Note: the PDK is modified. The flow below ran on IHP SG13G2 with a modified .lib file, in which the cells' delays, pin capacitances and power were randomly rescaled. The results are therefore not those of the original IHP SG13G2. The other PDK files (.lef, .gds, wire RC) are unchanged.

## src/rtl/x_readback_streamer.sv

```systemverilog
// Readback engine: takes a (channel, address, length) request, reads words
// from NUM_CH sources and streams each word to a UART as DATA_W/8 bytes.
// Ports:
//   i_clk, i_rst (sync, active-low)
//   i_req_valid/o_req_accept, i_req_ch, i_req_addr, i_req_len
//   o_ren (one-hot), o_raddr, i_rdata (packed per channel)
//   o_tx_data/o_tx_valid/i_tx_accept, o_busy
module x_readback_streamer #(
  parameter int NUM_CH    = 4,
  parameter int DATA_W    = 32,
  parameter int ADDR_W    = 11,
  parameter int LEN_W     = 8,
  parameter int READ_LAT  = 1,
  parameter int MSB_FIRST = 0,
  localparam int CH_W = (NUM_CH > 1) ? $clog2(NUM_CH) : 1
) (
  input  logic                     i_clk,
  input  logic                     i_rst,
  input  logic                     i_req_valid,
  output logic                     o_req_accept,
  input  logic [CH_W-1:0]          i_req_ch,
  input  logic [ADDR_W-1:0]        i_req_addr,
  input  logic [LEN_W-1:0]         i_req_len,
  output logic [NUM_CH-1:0]        o_ren,
  output logic [ADDR_W-1:0]        o_raddr,
  input  logic [NUM_CH*DATA_W-1:0] i_rdata,
  output logic [7:0]               o_tx_data,
  output logic                     o_tx_valid,
  input  logic                     i_tx_accept,
  output logic                     o_busy
);

  localparam int BYTES = DATA_W / 8;
  localparam int BC_W  = (BYTES > 1) ? $clog2(BYTES) : 1;
  localparam int LAT_W = (READ_LAT > 1) ? $clog2(READ_LAT) : 1;

  typedef enum logic [1:0] {
    S_IDLE,
    S_ISSUE,
    S_WAIT,
    S_SEND
  } state_t;

  state_t            r_state;
  state_t            w_state_nxt;
  logic [CH_W-1:0]   r_ch;
  logic [ADDR_W-1:0] r_addr;
  logic [LEN_W-1:0]  r_left;
  logic [LAT_W-1:0]  r_lat;
  logic [BC_W-1:0]   r_bcnt;
  logic [DATA_W-1:0] r_shift;

  logic [DATA_W-1:0] w_rdata_sel;
  logic              w_lat_last;
  logic              w_byte_last;
  logic [7:0]        w_byte;

  // Out-of-range channels fall through to the filler pattern.
  always_comb begin
    w_rdata_sel = {BYTES{8'hAA}};
    for (int c = 0; c < NUM_CH; c++) begin
      if (r_ch == CH_W'(c)) begin
        w_rdata_sel = i_rdata[c*DATA_W +: DATA_W];
      end
    end
  end

  assign w_lat_last  = (r_lat == LAT_W'(READ_LAT - 1));
  assign w_byte_last = (r_bcnt == BC_W'(BYTES - 1));
  assign w_byte      = (MSB_FIRST != 0) ? r_shift[DATA_W-1 -: 8]
                                        : r_shift[7:0];

  always_comb begin
    w_state_nxt  = r_state;
    o_req_accept = 1'b0;
    o_ren        = '0;
    o_raddr      = '0;
    o_tx_valid   = 1'b0;
    o_tx_data    = 8'h00;
    o_busy       = (r_state != S_IDLE);
    unique case (r_state)
      S_IDLE: begin
        o_req_accept = i_rst;
        if (i_req_valid) begin
          w_state_nxt = S_ISSUE;
        end
      end
      S_ISSUE: begin
        o_raddr = r_addr;
        for (int c = 0; c < NUM_CH; c++) begin
          o_ren[c] = (r_ch == CH_W'(c));
        end
        w_state_nxt = S_WAIT;
      end
      S_WAIT: begin
        if (w_lat_last) begin
          w_state_nxt = S_SEND;
        end
      end
      S_SEND: begin
        o_tx_valid = 1'b1;
        o_tx_data  = w_byte;
        if (i_tx_accept && w_byte_last) begin
          w_state_nxt = (r_left != '0) ? S_ISSUE : S_IDLE;
        end
      end
      default: w_state_nxt = S_IDLE;
    endcase
  end

  always_ff @(posedge i_clk) begin
    if (!i_rst) begin
      r_state <= S_IDLE;
      r_ch    <= '0;
      r_addr  <= '0;
      r_left  <= '0;
      r_lat   <= '0;
      r_bcnt  <= '0;
      r_shift <= '0;
    end else begin
      r_state <= w_state_nxt;
      unique case (r_state)
        S_IDLE: begin
          if (i_req_valid) begin
            r_ch   <= i_req_ch;
            r_addr <= i_req_addr;
            r_left <= i_req_len;
          end
        end
        S_ISSUE: r_lat <= '0;
        S_WAIT: begin
          r_lat <= r_lat + LAT_W'(1);
          if (w_lat_last) begin
            r_shift <= w_rdata_sel;
            r_bcnt  <= '0;
          end
        end
        S_SEND: begin
          if (i_tx_accept) begin
            r_bcnt  <= r_bcnt + BC_W'(1);
            r_shift <= (MSB_FIRST != 0) ? (r_shift << 8)
                                        : (r_shift >> 8);
            // Address wraps naturally at 2^ADDR_W.
            if (w_byte_last && r_left != '0) begin
              r_left <= r_left - LEN_W'(1);
              r_addr <= r_addr + ADDR_W'(1);
            end
          end
        end
        default: ;
      endcase
    end
  end

endmodule

```

## config.mk

```make
export PLATFORM = ihp-sg13g2
export DESIGN_NAME = x_readback_streamer
export DESIGN_NICKNAME = d
export VERILOG_FILES = /design/src/rtl/x_readback_streamer.sv
export SDC_FILE = /design/constraint.sdc
export NUM_CORES = 1
export LEC_CHECK = 0
export BUFFER_PORTS_ARGS = -buffer_cell sg13g2_buf_2
export CORE_MARGIN = 35
export CORE_UTILIZATION = 40
export DETAILED_ROUTE_END_ITERATION = 7
export HOLD_SLACK_MARGIN = 0.15
export LIB_FILES = /design/modified/sg13g2_stdcell_typ_1p20V_25C.lib
export PLACE_DENSITY = 0.63
export SLEW_MARGIN = 15
export SYNTH_ARGS = -nofsm -noshare
export SYNTH_HDL_FRONTEND = slang
export SYNTH_SLANG_ARGS = --single-unit
```

## constraint.sdc

```tcl
create_clock -name i_clk -period 1.9 [get_ports i_clk]
set_input_delay 0.38 -clock i_clk [delete_from_list [all_inputs] [get_ports i_clk]]
set_output_delay 0.38 -clock i_clk [all_outputs]
set_load 0.02 [all_outputs]
```

## ihp-sg13g2_excerpts/config.mk

```make
# From ihp-sg13g2/config.mk (excerpt)
# The design's config.mk overrides what is set with ?=.
export DONT_USE_CELLS += \
sg13g2_lgcp_1 \
sg13g2_sighold \
sg13g2_slgcp_1 \
sg13g2_dfrbp_2
export MIN_ROUTING_LAYER    ?= Metal2
export MAX_ROUTING_LAYER    ?= Metal5
```

## ihp-sg13g2_excerpts/tech.lef

```lef
# From ihp-sg13g2/lef/sg13g2_tech.lef (excerpt)
LAYER Metal1
  TYPE ROUTING ;
  DIRECTION HORIZONTAL ;
  PITCH 0.42 ;
  WIDTH 0.16 ;
END Metal1
LAYER Metal2
  TYPE ROUTING ;
  DIRECTION VERTICAL ;
  PITCH 0.48 ;
  WIDTH 0.20 ;
END Metal2
LAYER Metal3
  TYPE ROUTING ;
  DIRECTION HORIZONTAL ;
  PITCH 0.42 ;
  WIDTH 0.20 ;
END Metal3
LAYER Metal4
  TYPE ROUTING ;
  DIRECTION VERTICAL ;
  PITCH 0.48 ;
  WIDTH 0.20 ;
END Metal4
LAYER Metal5
  TYPE ROUTING ;
  DIRECTION HORIZONTAL ;
  PITCH 0.42 ;
  WIDTH 0.20 ;
END Metal5
# From ihp-sg13g2/lef/sg13g2_stdcell.lef (excerpt)
SITE CoreSite
  CLASS CORE ;
  SIZE 0.48 BY 3.78 ;
END CoreSite
```

## ihp-sg13g2_excerpts/setRC.tcl

```tcl
# From ihp-sg13g2/setRC.tcl (excerpt)
# Resistance in kohm and capacitance in pF, per um of wire. Final timing uses extracted values instead.
set_layer_rc -layer Metal2 -resistance 2.53519E-03 -capacitance 1.69121E-04
set_layer_rc -layer Metal3 -resistance 1.54329E-03 -capacitance 1.82832E-04
set_layer_rc -layer Metal4 -resistance 6.31424E-04 -capacitance 1.66454E-04
set_layer_rc -layer Metal5 -resistance 6.84051E-04 -capacitance 8.57431E-05
set_wire_rc -signal -resistance 2.07259E-03 -capacitance 1.73072E-04
set_wire_rc -clock -resistance 2.48603E-03 -capacitance 1.44812E-04
```

## ihp-sg13g2_excerpts/modified/cells.lib

```liberty
/* modified .lib: these are not the original PDK's values */
/* Excerpt of the modified library that the flow read. Cells: for some kinds of gate, the type with
   the most instances after synthesis (run 1). Some cells of the worst setup path after layout (run
   1) are included. Some of that path's arcs have their delay table, with only the index points near
   the path's slews and loads. The other tables are samples, cut to their first index points. Other
   cells, attributes and tables are omitted. */
/* /design/modified/sg13g2_stdcell_typ_1p20V_25C.lib (modified) */
library (sg13g2_stdcell_typ_1p20V_25C) {
  delay_model : table_lookup;
  capacitive_load_unit (1,pf);
  leakage_power_unit : "1pW";
  time_unit : "1ns";
  voltage_unit : "1V";
  nom_voltage : 1.2;
  power_lut_template (POWER_7x7ds1) {
    variable_1 : input_transition_time;
    variable_2 : total_output_net_capacitance;
  }
  lu_table_template (TIMING_DELAY_7x7ds1) {
    variable_1 : input_net_transition;
    variable_2 : total_output_net_capacitance;
  }
  power_lut_template (passive_POWER_7x1ds1) {
    variable_1 : input_transition_time;
  }
  cell (sg13g2_a21oi_1) {
    area : 9.072;
    cell_leakage_power : 103.029;
    pin (Y) {
      direction : "output";
      function : "!((A1*A2)+B1)";
      timing () {
        related_pin : "A1";
        timing_sense : negative_unate;
        timing_type : combinational;
        cell_rise (TIMING_DELAY_7x7ds1) {
          index_1 ("0.0186, 0.0966, 0.174");
          index_2 ("0.001, 0.0234");
          values ( \
            "0.0356518, 0.135814", \
            "0.0552123, 0.160483", \
            "0.0659198, 0.181224" \
          );
        }
      }
      internal_power () {
        related_pin : "B1";
        rise_power (POWER_7x7ds1) {
          index_1 ("0.0186, 0.0966, 0.174");
          index_2 ("0.001, 0.0234, 0.039");
          values ( \
            "0.00123468, 0.00148102, 0.0014583", \
            "0.00120195, 0.00134401, 0.00137045", \
            "0.00128673, 0.00130186, 0.00133462" \
          );
        }
      }
    }
    pin (A1) {
      direction : "input";
      capacitance : 0.00241114;
    }
    pin (A2) {
      direction : "input";
      capacitance : 0.00243959;
    }
    pin (B1) {
      direction : "input";
      capacitance : 0.00230263;
    }
  }
  cell (sg13g2_and2_1) {
    area : 9.072;
    cell_leakage_power : 180.269;
    pin (X) {
      direction : "output";
      function : "(A*B)";
      timing () {
        related_pin : "A";
        timing_sense : positive_unate;
        timing_type : combinational;
        cell_rise (TIMING_DELAY_7x7ds1) {
          index_1 ("0.0186, 0.0966, 0.174");
          index_2 ("0.001, 0.0234");
          values ( \
            "0.0457453, 0.0932066", \
            "0.0679562, 0.116089", \
            "0.0825316, 0.131235" \
          );
        }
      }
    }
    pin (A) {
      direction : "input";
      capacitance : 0.00249171;
    }
    pin (B) {
      direction : "input";
      capacitance : 0.0024854;
    }
  }
  cell (sg13g2_buf_1) {
    area : 7.2576;
    cell_leakage_power : 91.5631;
    pin (X) {
      direction : "output";
      function : "A";
    }
    pin (A) {
      direction : "input";
      capacitance : 0.00192388;
    }
  }
  cell (sg13g2_buf_2) {
    area : 9.072;
    pin (X) {
      direction : "output";
      function : "A";
      timing () {
        related_pin : "A";
        timing_sense : positive_unate;
        timing_type : combinational;
        cell_rise (TIMING_DELAY_7x7ds1) {
          index_1 ("0.0186, 0.0966, 0.174");
          index_2 ("0.001, 0.0468");
          values ( \
            "0.0325196, 0.0731972", \
            "0.0542349, 0.0955393", \
            "0.0682851, 0.110449" \
          );
        }
      }
    }
    pin (A) {
      direction : "input";
      capacitance : 0.00222637;
    }
  }
  cell (sg13g2_dfrbpq_1) {
    area : 48.9888;
    cell_leakage_power : 581.988;
    pin (Q) {
      direction : "output";
      function : "IQ";
      timing () {
        related_pin : "CLK";
        timing_sense : non_unate;
        timing_type : rising_edge;
        cell_rise (TIMING_DELAY_7x7ds1) {
          index_1 ("0.0186, 0.0966");
          index_2 ("0.0234, 0.039, 0.0648");
          values ( \
            "0.157305, 0.188059, 0.239087", \
            "0.184388, 0.215225, 0.265999" \
          );
        }
      }
    }
    pin (CLK) {
      direction : "input";
      capacitance : 0.00216035;
      internal_power () {
        rise_power (passive_POWER_7x1ds1) {
          index_1 ("0.0186, 0.0966");
          values ( \
            "0.00673855, 0.0065029" \
          );
        }
      }
    }
    pin (D) {
      direction : "input";
      capacitance : 0.0011073;
    }
    pin (RESET_B) {
      direction : "input";
      capacitance : 0.00396759;
    }
    ff (IQ,IQN) {
      clear : "RESET_B'";
      clocked_on : "CLK";
      next_state : "D";
    }
  }
  cell (sg13g2_inv_1) {
    area : 5.4432;
    cell_leakage_power : 71.8236;
    pin (Y) {
      direction : "output";
      function : "!(A)";
      timing () {
        related_pin : "A";
        timing_sense : negative_unate;
        timing_type : combinational;
        cell_rise (TIMING_DELAY_7x7ds1) {
          index_1 ("0.0186, 0.0966, 0.174");
          index_2 ("0.001, 0.0234");
          values ( \
            "0.0141896, 0.0585789", \
            "0.027485, 0.0878915", \
            "0.0341269, 0.111111" \
          );
        }
      }
    }
    pin (A) {
      direction : "input";
      capacitance : 0.00275275;
    }
  }
  cell (sg13g2_mux4_1) {
    area : 38.1024;
    cell_leakage_power : 488.224;
    pin (X) {
      direction : "output";
      function : "(A0*(!S0*!S1))+(A1*(S0*!S1))+(A2*(!S0*S1))+(A3*(S0*S1))";
      timing () {
        related_pin : "A0";
        timing_sense : positive_unate;
        timing_type : combinational;
        cell_rise (TIMING_DELAY_7x7ds1) {
          index_1 ("0.0186, 0.0966, 0.174");
          index_2 ("0.001, 0.0234, 0.039");
          values ( \
            "0.108619, 0.171568, 0.207092", \
            "0.134652, 0.197708, 0.233245", \
            "0.156422, 0.220227, 0.255781" \
          );
        }
      }
      internal_power () {
        related_pin : "S1";
        rise_power (POWER_7x7ds1) {
          index_1 ("0.0186, 0.0966, 0.174");
          index_2 ("0.001, 0.0234");
          values ( \
            "0.00371823, 0.00386784", \
            "0.00386493, 0.00404614", \
            "0.00400091, 0.00413796" \
          );
        }
      }
    }
    pin (A0) {
      direction : "input";
      capacitance : 0.00205898;
    }
    pin (A1) {
      direction : "input";
      capacitance : 0.00204221;
    }
    pin (A2) {
      direction : "input";
      capacitance : 0.00205798;
    }
    pin (A3) {
      direction : "input";
      capacitance : 0.00210368;
    }
    pin (S0) {
      direction : "input";
      capacitance : 0.0061041;
    }
    pin (S1) {
      direction : "input";
      capacitance : 0.00371336;
    }
  }
  cell (sg13g2_nand2_1) {
    area : 7.2576;
    cell_leakage_power : 123.493;
    pin (Y) {
      direction : "output";
      function : "!(A*B)";
      timing () {
        related_pin : "A";
        timing_sense : negative_unate;
        timing_type : combinational;
        cell_rise (TIMING_DELAY_7x7ds1) {
          index_1 ("0.0186, 0.0966, 0.174");
          index_2 ("0.001, 0.0234");
          values ( \
            "0.016357, 0.0625394", \
            "0.031468, 0.0932494", \
            "0.0390091, 0.117582" \
          );
        }
      }
    }
    pin (A) {
      direction : "input";
      capacitance : 0.00297251;
    }
    pin (B) {
      direction : "input";
      capacitance : 0.00306746;
    }
  }
  cell (sg13g2_nor2_1) {
    area : 7.2576;
    cell_leakage_power : 85.4112;
    pin (Y) {
      direction : "output";
      function : "!(A+B)";
    }
    pin (A) {
      direction : "input";
      capacitance : 0.00316231;
    }
    pin (B) {
      direction : "input";
      capacitance : 0.00303582;
    }
  }
  cell (sg13g2_nor2b_1) {
    area : 9.072;
    pin (Y) {
      direction : "output";
      function : "!(A+!B_N)";
      timing () {
        related_pin : "B_N";
        timing_sense : positive_unate;
        timing_type : combinational;
        cell_rise (TIMING_DELAY_7x7ds1) {
          index_1 ("0.0186, 0.0966, 0.174, 0.3294, 0.6408");
          index_2 ("0.001, 0.0234, 0.039");
          values ( \
            "0.0575125, 0.162559, 0.234395", \
            "0.0843432, 0.189588, 0.261645", \
            "0.101591, 0.206981, 0.279011", \
            "0.126128, 0.232154, 0.304353", \
            "0.159742, 0.268265, 0.34017" \
          );
        }
      }
    }
    pin (A) {
      direction : "input";
      capacitance : 0.00304042;
    }
    pin (B_N) {
      direction : "input";
      capacitance : 0.00235657;
    }
  }
  cell (sg13g2_o21ai_1) {
    area : 9.072;
    cell_leakage_power : 178.562;
    pin (Y) {
      direction : "output";
      function : "!((A1+A2)*B1)";
      timing () {
        related_pin : "A1";
        timing_sense : negative_unate;
        timing_type : combinational;
        cell_rise (TIMING_DELAY_7x7ds1) {
          index_1 ("0.0186, 0.0966");
          index_2 ("0.001, 0.0234, 0.039");
          values ( \
            "0.062831, 0.210209, 0.311125", \
            "0.0896274, 0.24067, 0.341852" \
          );
        }
      }
    }
    pin (A1) {
      direction : "input";
      capacitance : 0.00340527;
    }
    pin (A2) {
      direction : "input";
      capacitance : 0.00337401;
    }
    pin (B1) {
      direction : "input";
      capacitance : 0.00324173;
    }
  }
  cell (sg13g2_or2_1) {
    area : 9.072;
    cell_leakage_power : 132.129;
    pin (X) {
      direction : "output";
      function : "(A+B)";
      timing () {
        related_pin : "A";
        timing_sense : positive_unate;
        timing_type : combinational;
        cell_rise (TIMING_DELAY_7x7ds1) {
          index_1 ("0.0186, 0.0966");
          index_2 ("0.001, 0.0234, 0.039");
          values ( \
            "0.0428387, 0.0929792, 0.125988", \
            "0.0710831, 0.121621, 0.154671" \
          );
        }
      }
    }
    pin (A) {
      direction : "input";
      capacitance : 0.00244406;
    }
    pin (B) {
      direction : "input";
      capacitance : 0.00227415;
    }
  }
  cell (sg13g2_tiehi) {
    area : 7.2576;
    cell_leakage_power : 88.8411;
    pin (L_HI) {
      direction : "output";
      function : "1";
    }
  }
  cell (sg13g2_xnor2_1) {
    area : 14.5152;
    cell_leakage_power : 140.232;
    pin (Y) {
      direction : "output";
      function : "!(A^B)";
      timing () {
        related_pin : "A";
        timing_sense : non_unate;
        timing_type : combinational;
        cell_rise (TIMING_DELAY_7x7ds1) {
          index_1 ("0.0186, 0.0966");
          index_2 ("0.001, 0.0234");
          values ( \
            "0.0342695, 0.117441", \
            "0.0516208, 0.137707" \
          );
        }
      }
    }
    pin (A) {
      direction : "input";
      capacitance : 0.00550935;
    }
    pin (B) {
      direction : "input";
      capacitance : 0.00498654;
    }
  }
}
```

# results with the modified .lib
# == The excerpt's cells in the synthesized netlist (run 1) ==
# synth_cell_usage
cell_type,n,total_area_um2
a21oi_1,72,653.2
dfrbpq_1,58,2841.4
o21ai_1,53,480.8
nand2_1,48,348.4
mux4_1,32,1219.3
and2_1,29,263.1
nor2_1,28,203.2
buf_1,27,196.0
buf_2,12,108.9
inv_1,11,59.9
nor2b_1,3,27.2
xnor2_1,1,14.5
or2_1,1,9.1
tiehi,1,7.3
other types (20),76,928.3
total,452,7360.4

# == Cell delays on the worst setup path of the routed design (run 1) ==
# Extracted parasitics: loads include the wires, and delays are computed at the effective capacitance, not at the whole load.
# layout_path_start
kind,reg2out
launch_clock_arrival_ns,0.1650
# layout_path_arcs
cell_type,pins,edges,input_wire_delay_ns,input_transition_ns,fanout,load_pF,cell_delay_ns,out_arrival_ns
dfrbpq_1,CLK -> Q,rise -> rise,0.0000,0.0139,8,0.0360,0.1804,0.3454
nor2b_1,B_N -> Y,rise -> rise,0.0002,0.1073,7,0.0339,0.2401,0.5857
nor2b_1,B_N -> Y,rise -> rise,0.0003,0.2309,2,0.0072,0.1400,0.7260
nor2b_1,B_N -> Y,rise -> rise,0.0001,0.0645,1,0.0028,0.0817,0.8078
buf_2,A -> X,rise -> rise,0.0000,0.0438,1,0.0268,0.0622,0.8700
# layout_path_end
arrival_time_ns,0.8707
required_time_ns,1.5200
setup_slack_ns,0.6493

# results with the modified .lib
==> flow_summary.toml, run 1 <==
[outcome]
status = "finished with violations"
violations = "max-fanout violations"

[floorplan]
fp.dieW_um = 206
boundaryPins = 179
die_h_um = 206
fp-row-count = 35
n_tap_cell = 0
dieArea_um2 = 42300
fp.coreArea_um2 = 17900
start_util_pct = 41.1

[logic_synthesis]
ys_warn_count = 1
synth_top_area_share_pct = 38.6
netlist_area_um2 = 7360
synth_compound_area_share_pct = 19.6
yosysUniqueCellTypes = 34
yosys-mux-area-fraction_pct = 16.6
avgSynthCellArea_um2 = 16.3
yosysSeqAreaShare_pct = 38.6
synth_xor_area_share_pct = 0.197
synthSimpleGateAreaFrac_pct = 17.4
ys_seq_elements = 58
synth_comb_area_leader = "compound AO/OA/AOI/OAI gates"
yosys.area.top_type = "dfrbpq_1"
synthTopCellsByArea = "dfrbpq_1 (39%), mux4_1 (17%), a21oi_1 (8.9%), o21ai_1 (6.5%), nand2_1 (4.7%)"
synthCells = 452

[cells_and_area]
nNetsFinal = 863
finalCoreUtilization_pct = 54.3
area_growth_pct = 32.0
diodes = 0
drive_above_1_share_pct = 29.4
fin_area_um2 = 9720

[setup_path]
criticalPathCategory = "reg2out"
required_ps = 1520
arrival_ps = 870
path_cells = "nor2b_1 -> nor2b_1 -> nor2b_1 -> buf_2"
crit_top_cell = "nor2b_1"
worst_path_max_delay_cell = "nor2b_1"
crit_path_end_kind = "primary output"
crit_family = "simple AND/OR/NAND/NOR gates"
critPathLaunchType = "register"
path_buf_inv = 1
cp_max_fo = 8
max_stage_delay_ps = 240

[sta]
slew_headroom_pct = 90.0
fmax_ghz = 0.800
rsz0062_at_grt = "false"
final.setup.worst_slack_ps = 649
drv_fanout = 1
timing.final.crit_share_pct = 65.8
fin_crit_ps = 1250
hold_viol_final = 0
skew_ps = 2.30
tightest_slew_ps = 250
finalSetupTns_ps = 0
setup_viol = 0
final-max-slew-violation-count = 0

[clock_tree]
clk_pin_slew_ps = 10
ctsHtreeMaxLevel = 4
cts_setup_buffers = 0
ctsResizeCount = 0
holdBufCountCts = 0
clockBufferDepth = 2
cts_sinks = 58
cts_tree = "done"
cts_root_buf = "buf_4"
worstSkewPairLatency_ps = 170
numCtsBuffers = 17

[placement]
dp_slack_ps = 638
dp_hpwl_um = 18800
io_buffers = 178
gp_congestion = 0.601
postPlaceCellArea_um2 = 9270

[routing]
drc = 0
wl_per_cell_um = 30.5
ant_nets = 0
dr.pass1.iters = 5
totalWireLength_um = 21800
viasPerCell = 5.61
drtIter0Drc = 169
vias = 4007

[grt]
antenna_found_initial = 0
grt_max_degree = 17
grt_usage_pct = 6.74
grt_overflow = 0
grt_pass1_wl_um = 31600
grt_pass1_vias = 4304

[power_and_ir_drop]
p_per_area_nw_per_um2 = 232
max-vdd-ir-drop_uv = 2850
p_leak_nw = 799

[job]
drv_cap = 0

[min_path]
worstHoldPathType = "reg2reg"
[per-stage QoR]
step	power (W)	hold slack (ps)	cells
floorplan	0.00145	195	509
global placement	0.00158	209	691
detailed placement	0.00160	217	691
CTS	0.00228	220	714
global route	0.00240	225	714
finish	0.00225	221	714
[worst min-delay path, delay by kind of cell, from the launching register on]
family,cells,cell delay [ps]
flip-flops,1,120
AO/OA/AOI/OAI,1,50
AND/OR/NAND/NOR,1,20
[Yosys cell counts]
cell       n
a21o_1     2
a21o_2     1
a21oi_1   72
a21oi_2    3
a221oi_1   3
a22oi_1   17
and2_1    29
and3_1     3
and4_1     1
buf_1     27
buf_16     1
buf_2     12
buf_4      5
buf_8      3
dfrbpq_1  58
inv_1     11
mux4_1    32
nand2_1   48
nand2_2    1
nand2b_1  12
nand3_1    8
nand3b_1   1
nand4_1    2
nor2_1    28
nor2_2     1
nor2b_1    3
nor3_1     8
nor3_2     2
nor4_1     1
nor4_2     1
o21ai_1   53
or2_1      1
tiehi      1
xnor2_1    1
[registers in the layout (all words and copies together) (netlist names)]
register / flops
r_shift: 32
r_addr: 11
r_left: 8
r_bcnt: 2
r_ch: 2
r_state: 2
r_lat: 1
[worst paths after layout]
check	startpoint	end	slack (ps)	depth (start not counted)
min	r_shift[26]	r_shift[26]	220	2
max reg2reg	r_state[1]	r_left[0]	870	8
min reg2reg	r_shift[26]	r_shift[26]	220	2
max	r_state[0]	o_ren[0]	650	4
[layout make-up]
class	instances	area (um^2)
clock buffer	23	446
fill	1046	8190
inverter	11	59.9
multi-input combinational	334	3960
sequential	58	2840
tie	58	421
timing repair buffer	230	1990
[kinds of logic after synthesis]
family                    Yosys count
other                               1
xor gates and xnor gates            1
buffers and inverters              59
DFF                                58
muxes                              32
AOI/OAI and AO/OA                 151
and+or+nand+nor                   150
[where the power goes]
part	internal [W]	switching, W
logic	0.000166	0.000273
registers	0.00110	0.0000527
clock network	0.000343	0.000315
[per-layer routing]
metal   GRT usage [%]  routed length [um]  part of all wire, %  vias to the layer above
Metal5              0                   0                    0                        -
Metal4              0                 326                  1.5                        0
Metal3           10.9                9510                   44                       73
Metal2           16.7               11900                   55                     1773
Metal1              -                   -                    -                     2161
[layout by cell type (no fill, tap or decap), types with 8 or more instances in the layout]
cell      Yosys  routed
a21oi_1      72      72
a22oi_1      17      17
and2_1       29      29
buf_1        27      52
buf_2        12     184
buf_8         3      16
dfrbpq_1     58      58
inv_1        11      11
mux4_1       32      32
nand2_1      48      48
nand2b_1     12      12
nand3_1       8       8
nor2_1       28      28
nor3_1        8       8
o21ai_1      53      53
tiehi         1      58
(Power assumes the default switching activity.)
==> run 2, diff against run 1 <==
- ABC_AREA: unset -> 1
- clock period: 1.9 -> 1.2 ns (I/O delays scaled with it)
# results with the modified .lib
==> run 2 against run 1 <==
  * The run still ends with max-fanout violations unresolved
  * Register-to-register slack lost 630 ps
  * First-iteration DRC count is 10% higher
  * Combinational power grew to 3.4 times the previous value
  * Area after synthesis rose by 1.2%
  * Clock-buffer cell count did not move
  * Non-clock buffer count is 6 higher
  * Worst setup slack got worse by 480 ps
  * Worst hold slack lost 30 ps
  * Clock power increased by 56%
  * Global-route usage increased by 0.38 points
  * Total power increased by 110%
  * Sequential power up 83%
  * Highest routed layer unchanged
==> flow_summary.toml, run 2 <==
[outcome]
violations = "max-fanout violations"
status = "finished with violations"

[sta]
setup_viol = 0
rsz0062_at_grt = "false"
fmax_ghz = 0.974
final-max-slew-violation-count = 0
tightest_slew_ps = 159
hold_viol_final = 0
holdWs_ps = 191
final.setup.worst_slack_ps = 173
finalSetupTns_ps = 0
slew_headroom_pct = 93.6
drv_fanout = 1
fin_crit_ps = 1030
timing.final.crit_share_pct = 85.5
skew_ps = 3.09

[placement]
postPlaceCellArea_um2 = 9490
io_buffers = 178
dp_slack_ps = 236
dp_hpwl_um = 20000
gp_congestion = 0.631

[logic_synthesis]
netlist_area_um2 = 7450
avgSynthCellArea_um2 = 12.5
synthTopCellsByArea = "dfrbpq_1 (38%), nand2_1 (13%), a21oi_1 (11%), o21ai_1 (6.5%), inv_1 (4.7%)"
yosys.area.top_type = "dfrbpq_1"
synthCells = 594
synth_top_area_share_pct = 38.1
ys_seq_elements = 58
synth_common_cells = "nand2_1 (130), a21oi_1 (93), inv_1 (64), dfrbpq_1 (58), o21ai_1 (53)"
yosysUniqueCellTypes = 30
yosysSeqAreaShare_pct = 38.1
ys_warn_count = 1
synth-main-ff-cell = "dfrbpq_1"
post-synth-top-count-cell = "nand2_1"

[power_and_ir_drop]
max-vdd-ir-drop_uv = 32700
power.total_w = 0.00464
p_per_area_nw_per_um2 = 467
p_leak_nw = 769

[routing]
dr.pass1.iters = 7
wl_per_cell_um = 26.4
drc = 0
viasPerCell = 5.29
drtIter0Drc = 186
totalWireLength_um = 22900
ant_nets = 0
vias = 4586

[grt]
grt_pass1_wl_um = 33800
grt_pass1_vias = 4789
grt_overflow = 0
antenna_found_initial = 0
grt_max_degree = 17
grt_usage_pct = 7.12

[cells_and_area]
area_growth_pct = 33.3
fill_cells = 1109
top_register = "r_shift"
nNetsFinal = 1016
diodes = 0
drive_above_1_share_pct = 24.7
layout_common_cells = "buf_2 (185), nand2_1 (130), a21oi_1 (93)"
fin_area_um2 = 9930
multiInputGateArea_um2 = 3830
regArea_um2 = 2840
mostFrequentLayoutCell = "buf_2"
largest_registers = "r_shift x32, r_addr x11, r_left x8"
largest_reg_flops = 32

[clock_tree]
cts_root_buf = "buf_4"
cts_sinks = 58
clk_pin_slew_ps = 20
numCtsBuffers = 17
clockBufferDepth = 2
holdBufCountCts = 0
cts_setup_buffers = 0
ctsResizeCount = 0
cts_tree = "done"
ctsHtreeMaxLevel = 4
worstSkewPairLatency_ps = 170

[floorplan]
die_h_um = 206
dieArea_um2 = 42600
fp-row-count = 35
fp.dieW_um = 206
n_tap_cell = 0
start_util_pct = 41.3
fp.coreArea_um2 = 18000
boundaryPins = 179

[job]
drv_cap = 0

[setup_path]
cp_max_fo = 8
required_ps = 960
max_stage_delay_ps = 170
crit_family = "buffers and inverters"
r2r-start = "r_state[0]"
critPathLaunchType = "register"
path_buf_inv = 3
rrSetupSlack_ps = 240
criticalPathCategory = "reg2out"
worstRegToRegCells = 10
worst_path_max_delay_cell = "dfrbpq_1"
arrival_ps = 790
r2r_end = "r_shift[2]"
path_cells = "nor2_2 -> inv_1 -> buf_1 -> nor2_1 -> buf_2"
crit_path_end_kind = "primary output"

[min_path]
whs_path_depth = 3
min-delay-start = "i_req_ch[0]"
worstHoldPathType = "in2reg"
min_to = "r_ch[0]"
-- run 2: cell types whose count changed after synthesis, moves of 16 or more --
cell and change:
a21oi_1 +21, a221oi_1 +16, mux4_1 -32, and2_1 -28, inv_1 +53, nand2_1 +82
-- run 2: area by class of cell --
cell class              instances  area share [%]
multi-input cells             427            38.5
flip-flops and latches         58            28.6
repair buffers                236            20.5
clock buffers                  23            4.49
tie cells                      58            4.24
inverters                      65            3.62
-- run 2: worst min-delay path: cells and delay by family --
kind	cells	cell delay (ps)
buffers and inverters	2	50
AOI/OAI and AO/OA	1	40
-- run 2: how the worst max path moves through the flow --
stage / from / depth (start not counted) / end / slack (ps)
6_report: r_ch[0] / 5 / o_ren[0] / 170
5_1_grt: r_ch[0] / 5 / o_ren[0] / 90
4_1_cts: r_ch[0] / 5 / o_ren[1] / 150
3_5_place_dp: i_tx_accept / 12 / r_addr[9] / 240
3_3_place_gp: i_tx_accept / 12 / r_addr[9] / 280
2_1_floorplan: r_state[0] / 6 / o_tx_data[0] / 400
-- run 2: routing by layer --
metal	up-vias	wire (um)	GRT usage (%)
Metal3	59	11200	12.5
Metal4	0	276	0.0309
Metal5	-	0	0
Metal2	2024	11400	16.3
Metal1	2503	-	-
-- run 2: per-stage QoR --
step	cells	util (%)
global route	867	55.1
global placement	844	52.6
floorplan	651	-
CTS	867	55.1
detailed placement	844	52.6
finish	867	55.1
-- run 2: power breakdown --
part | internal (W) | total (W) | switching [W]
logic | 0.000450 | 0.00149 | 0.00104
clock network | 0.000544 | 0.00103 | 0.000490
registers | 0.00192 | 0.00212 | 0.000193
-- run 2: cell families after synthesis --
| group | after synthesis | share of synthesized area, % |
|---|---|---|
| DFF | 58 | 38.1 |
| other | 1 | 0.0974 |
| xor gates and xnor gates | 4 | 0.779 |
| AOI/OAI and AO/OA | 176 | 23.3 |
| buffers and inverters | 108 | 10.4 |
| and+or+nand+nor | 247 | 27.4 |
==> run 3, diff against run 2 <==
- CORE_ASPECT_RATIO: unset -> 0.8
- GPL_TIMING_DRIVEN: unset -> 0
# results with the modified .lib
==> run 3 against run 2 <==
  * The run still ends with max-fanout violations unresolved
  * Critical path depth up 3
  * Critical path type unchanged
  * Global-route usage up 1.3 points
  * Largest power group unchanged
  * Wire length up 20%
  * Highest routed layer unchanged
  * Worst setup slack worse by 90 ps
  * Sequential power down 2%
  * First-iteration DRC count up 25%
  * Total power up 20%
  * Fmax down 8.1%
  * Via count up 9.3%
  * Clock power up 65%
==> flow_summary.toml, run 3 (synthesis results as in run 2) <==
[placement]
dp_hpwl_um = 24000
io_buffers = 177
gp_congestion = 0.610

[job]
drv_cap = 0

[sta]
setup_viol = 0
skew_ps = 3.43
rsz0062_at_grt = "false"
tightest_slew_ps = 190
fin_crit_ps = 1120
finalSetupTns_ps = 0
hold_viol_final = 0
slew_headroom_pct = 92.4
final-max-slew-violation-count = 0
fmax_ghz = 0.895
timing.final.crit_share_pct = 93.1
drv_fanout = 1

[floorplan]
fp.coreArea_um2 = 17800
die_h_um = 192
boundaryPins = 179
fp-row-count = 31
dieArea_um2 = 42700
start_util_pct = 41.8
n_tap_cell = 0
fp.dieW_um = 223

[clock_tree]
holdBufCountCts = 0
numCtsBuffers = 17
cts_root_buf = "buf_8"
cts_sinks = 58
worstSkewPairLatency_ps = 140
clockBufferDepth = 2
clk_pin_slew_ps = 10
ctsHtreeMaxLevel = 4
cts_tree = "done"

[routing]
vias = 5013
drtIter0Drc = 233
wl_per_cell_um = 30.9
ant_nets = 0
totalWireLength_um = 27500
viasPerCell = 5.62
dr.pass1.iters = 5
drc = 0

[outcome]
violations = "max-fanout violations"
status = "finished with violations"

[grt]
busiest_layer = "Metal2"
antenna_found_initial = 0
grt_pass1_wl_um = 39600
grt_overflow = 0
use_metal4_pct = 0
grt_use_metal2_pct = 19.9
grt_max_degree = 17
grt_pass1_vias = 5201
grt_usage_pct = 8.45
use_metal3_pct = 14.4

[setup_path]
required_ps = 960
crit_path_end_kind = "primary output"
criticalPathCategory = "reg2out"
rrSetupSlack_ps = 110
arrival_ps = 880
critPathLaunchType = "register"
cp_max_fo = 8

[cells_and_area]
area_growth_pct = 42.2
drive_above_1_share_pct = 26.2
nNetsFinal = 1041
layout_common_cells = "buf_2 (194), nand2_1 (129), a21oi_1 (93)"
largest_reg_flops = 32
mostFrequentLayoutCell = "buf_2"
finalCoreUtilization_pct = 59.4
top_register = "r_shift"
largest_registers = "r_shift x32, r_addr x11, r_left x8"
diodes = 0

[power_and_ir_drop]
max-vdd-ir-drop_uv = 5360
p_per_area_nw_per_um2 = 528
p_leak_nw = 692

[min_path]
worstHoldPathType = "reg2reg"
## run 3: changes by cell type in the layout (fill, tap and decap cells not counted)
cell     change
buf_1        +8
nand2_1      -1
nor2b_1      -1
buf_2        +9
nor2b_2      +1
buf_4        +3
nor2_1       -1
nor2_2       +1
buf_8       -11
buf_16      +16
nand2_2      +1
## run 3: power breakdown
| part | switching, W | internal (W) | total (W) |
|---|---|---|---|
| Combinational | 0.00129 | 0.000529 | 0.00182 |
| Clock | 0.000661 | 0.00104 | 0.00170 |
| Sequential | 0.000146 | 0.00192 | 0.00207 |
## run 3: per-layer routing
metal / wire length (um) / part of all wire, %
Metal4: 801 / 2.9
Metal5: 0 / 0
Metal2: 13800 / 50
Metal3: 12900 / 47
## run 3: cell type report
cell class,count,area [um^2]
Clock buffer,23,804
Fill cell,1079,7240
Multi-Input combinational cell,427,3840
Inverter,65,359
Timing Repair Buffer,218,1920
Sequential cell,58,2840
Buffer,43,414
Tie cell,58,421
## run 3: stage by stage
step	std cells	area [um^2]	power [W]	hold slack, ps	worst slack [ps]
2_1_floorplan	651	7860	0.00312	190	399
3_3_place_gp	828	9470	0.00370	202	218
3_5_place_dp	869	9770	0.00386	203	82.0
4_1_cts	892	10600	0.00559	196	22.9
5_1_grt	892	10600	0.00595	207	2.24
6_report	892	10600	0.00559	204	83.3
## run 3: critical path, stage by stage, from the launching register on
cell,delay [ps]
dfrbpq_1,120
buf_2,70
inv_1,70
nor2_2,70
buf_1,120
buf_1,70
buf_1,90
and2_1,70
buf_2,60
## run 3: final timing paths
check | endpoint | from | cells past startpoint
setup / recovery | o_ren[1] | r_ch[0] | 8
hold reg to reg | r_left[7] | r_left[7] | 2
setup reg to reg | r_shift[13] | r_ch[1] | 11
hold / removal | r_left[7] | r_left[7] | 2
## run 3: timing repair
item,in CTS,in global routing
resized for setup,3,5
setup buffers,0,0
hold endpoints to repair,0,0
endpoints found under the setup margin,8,18
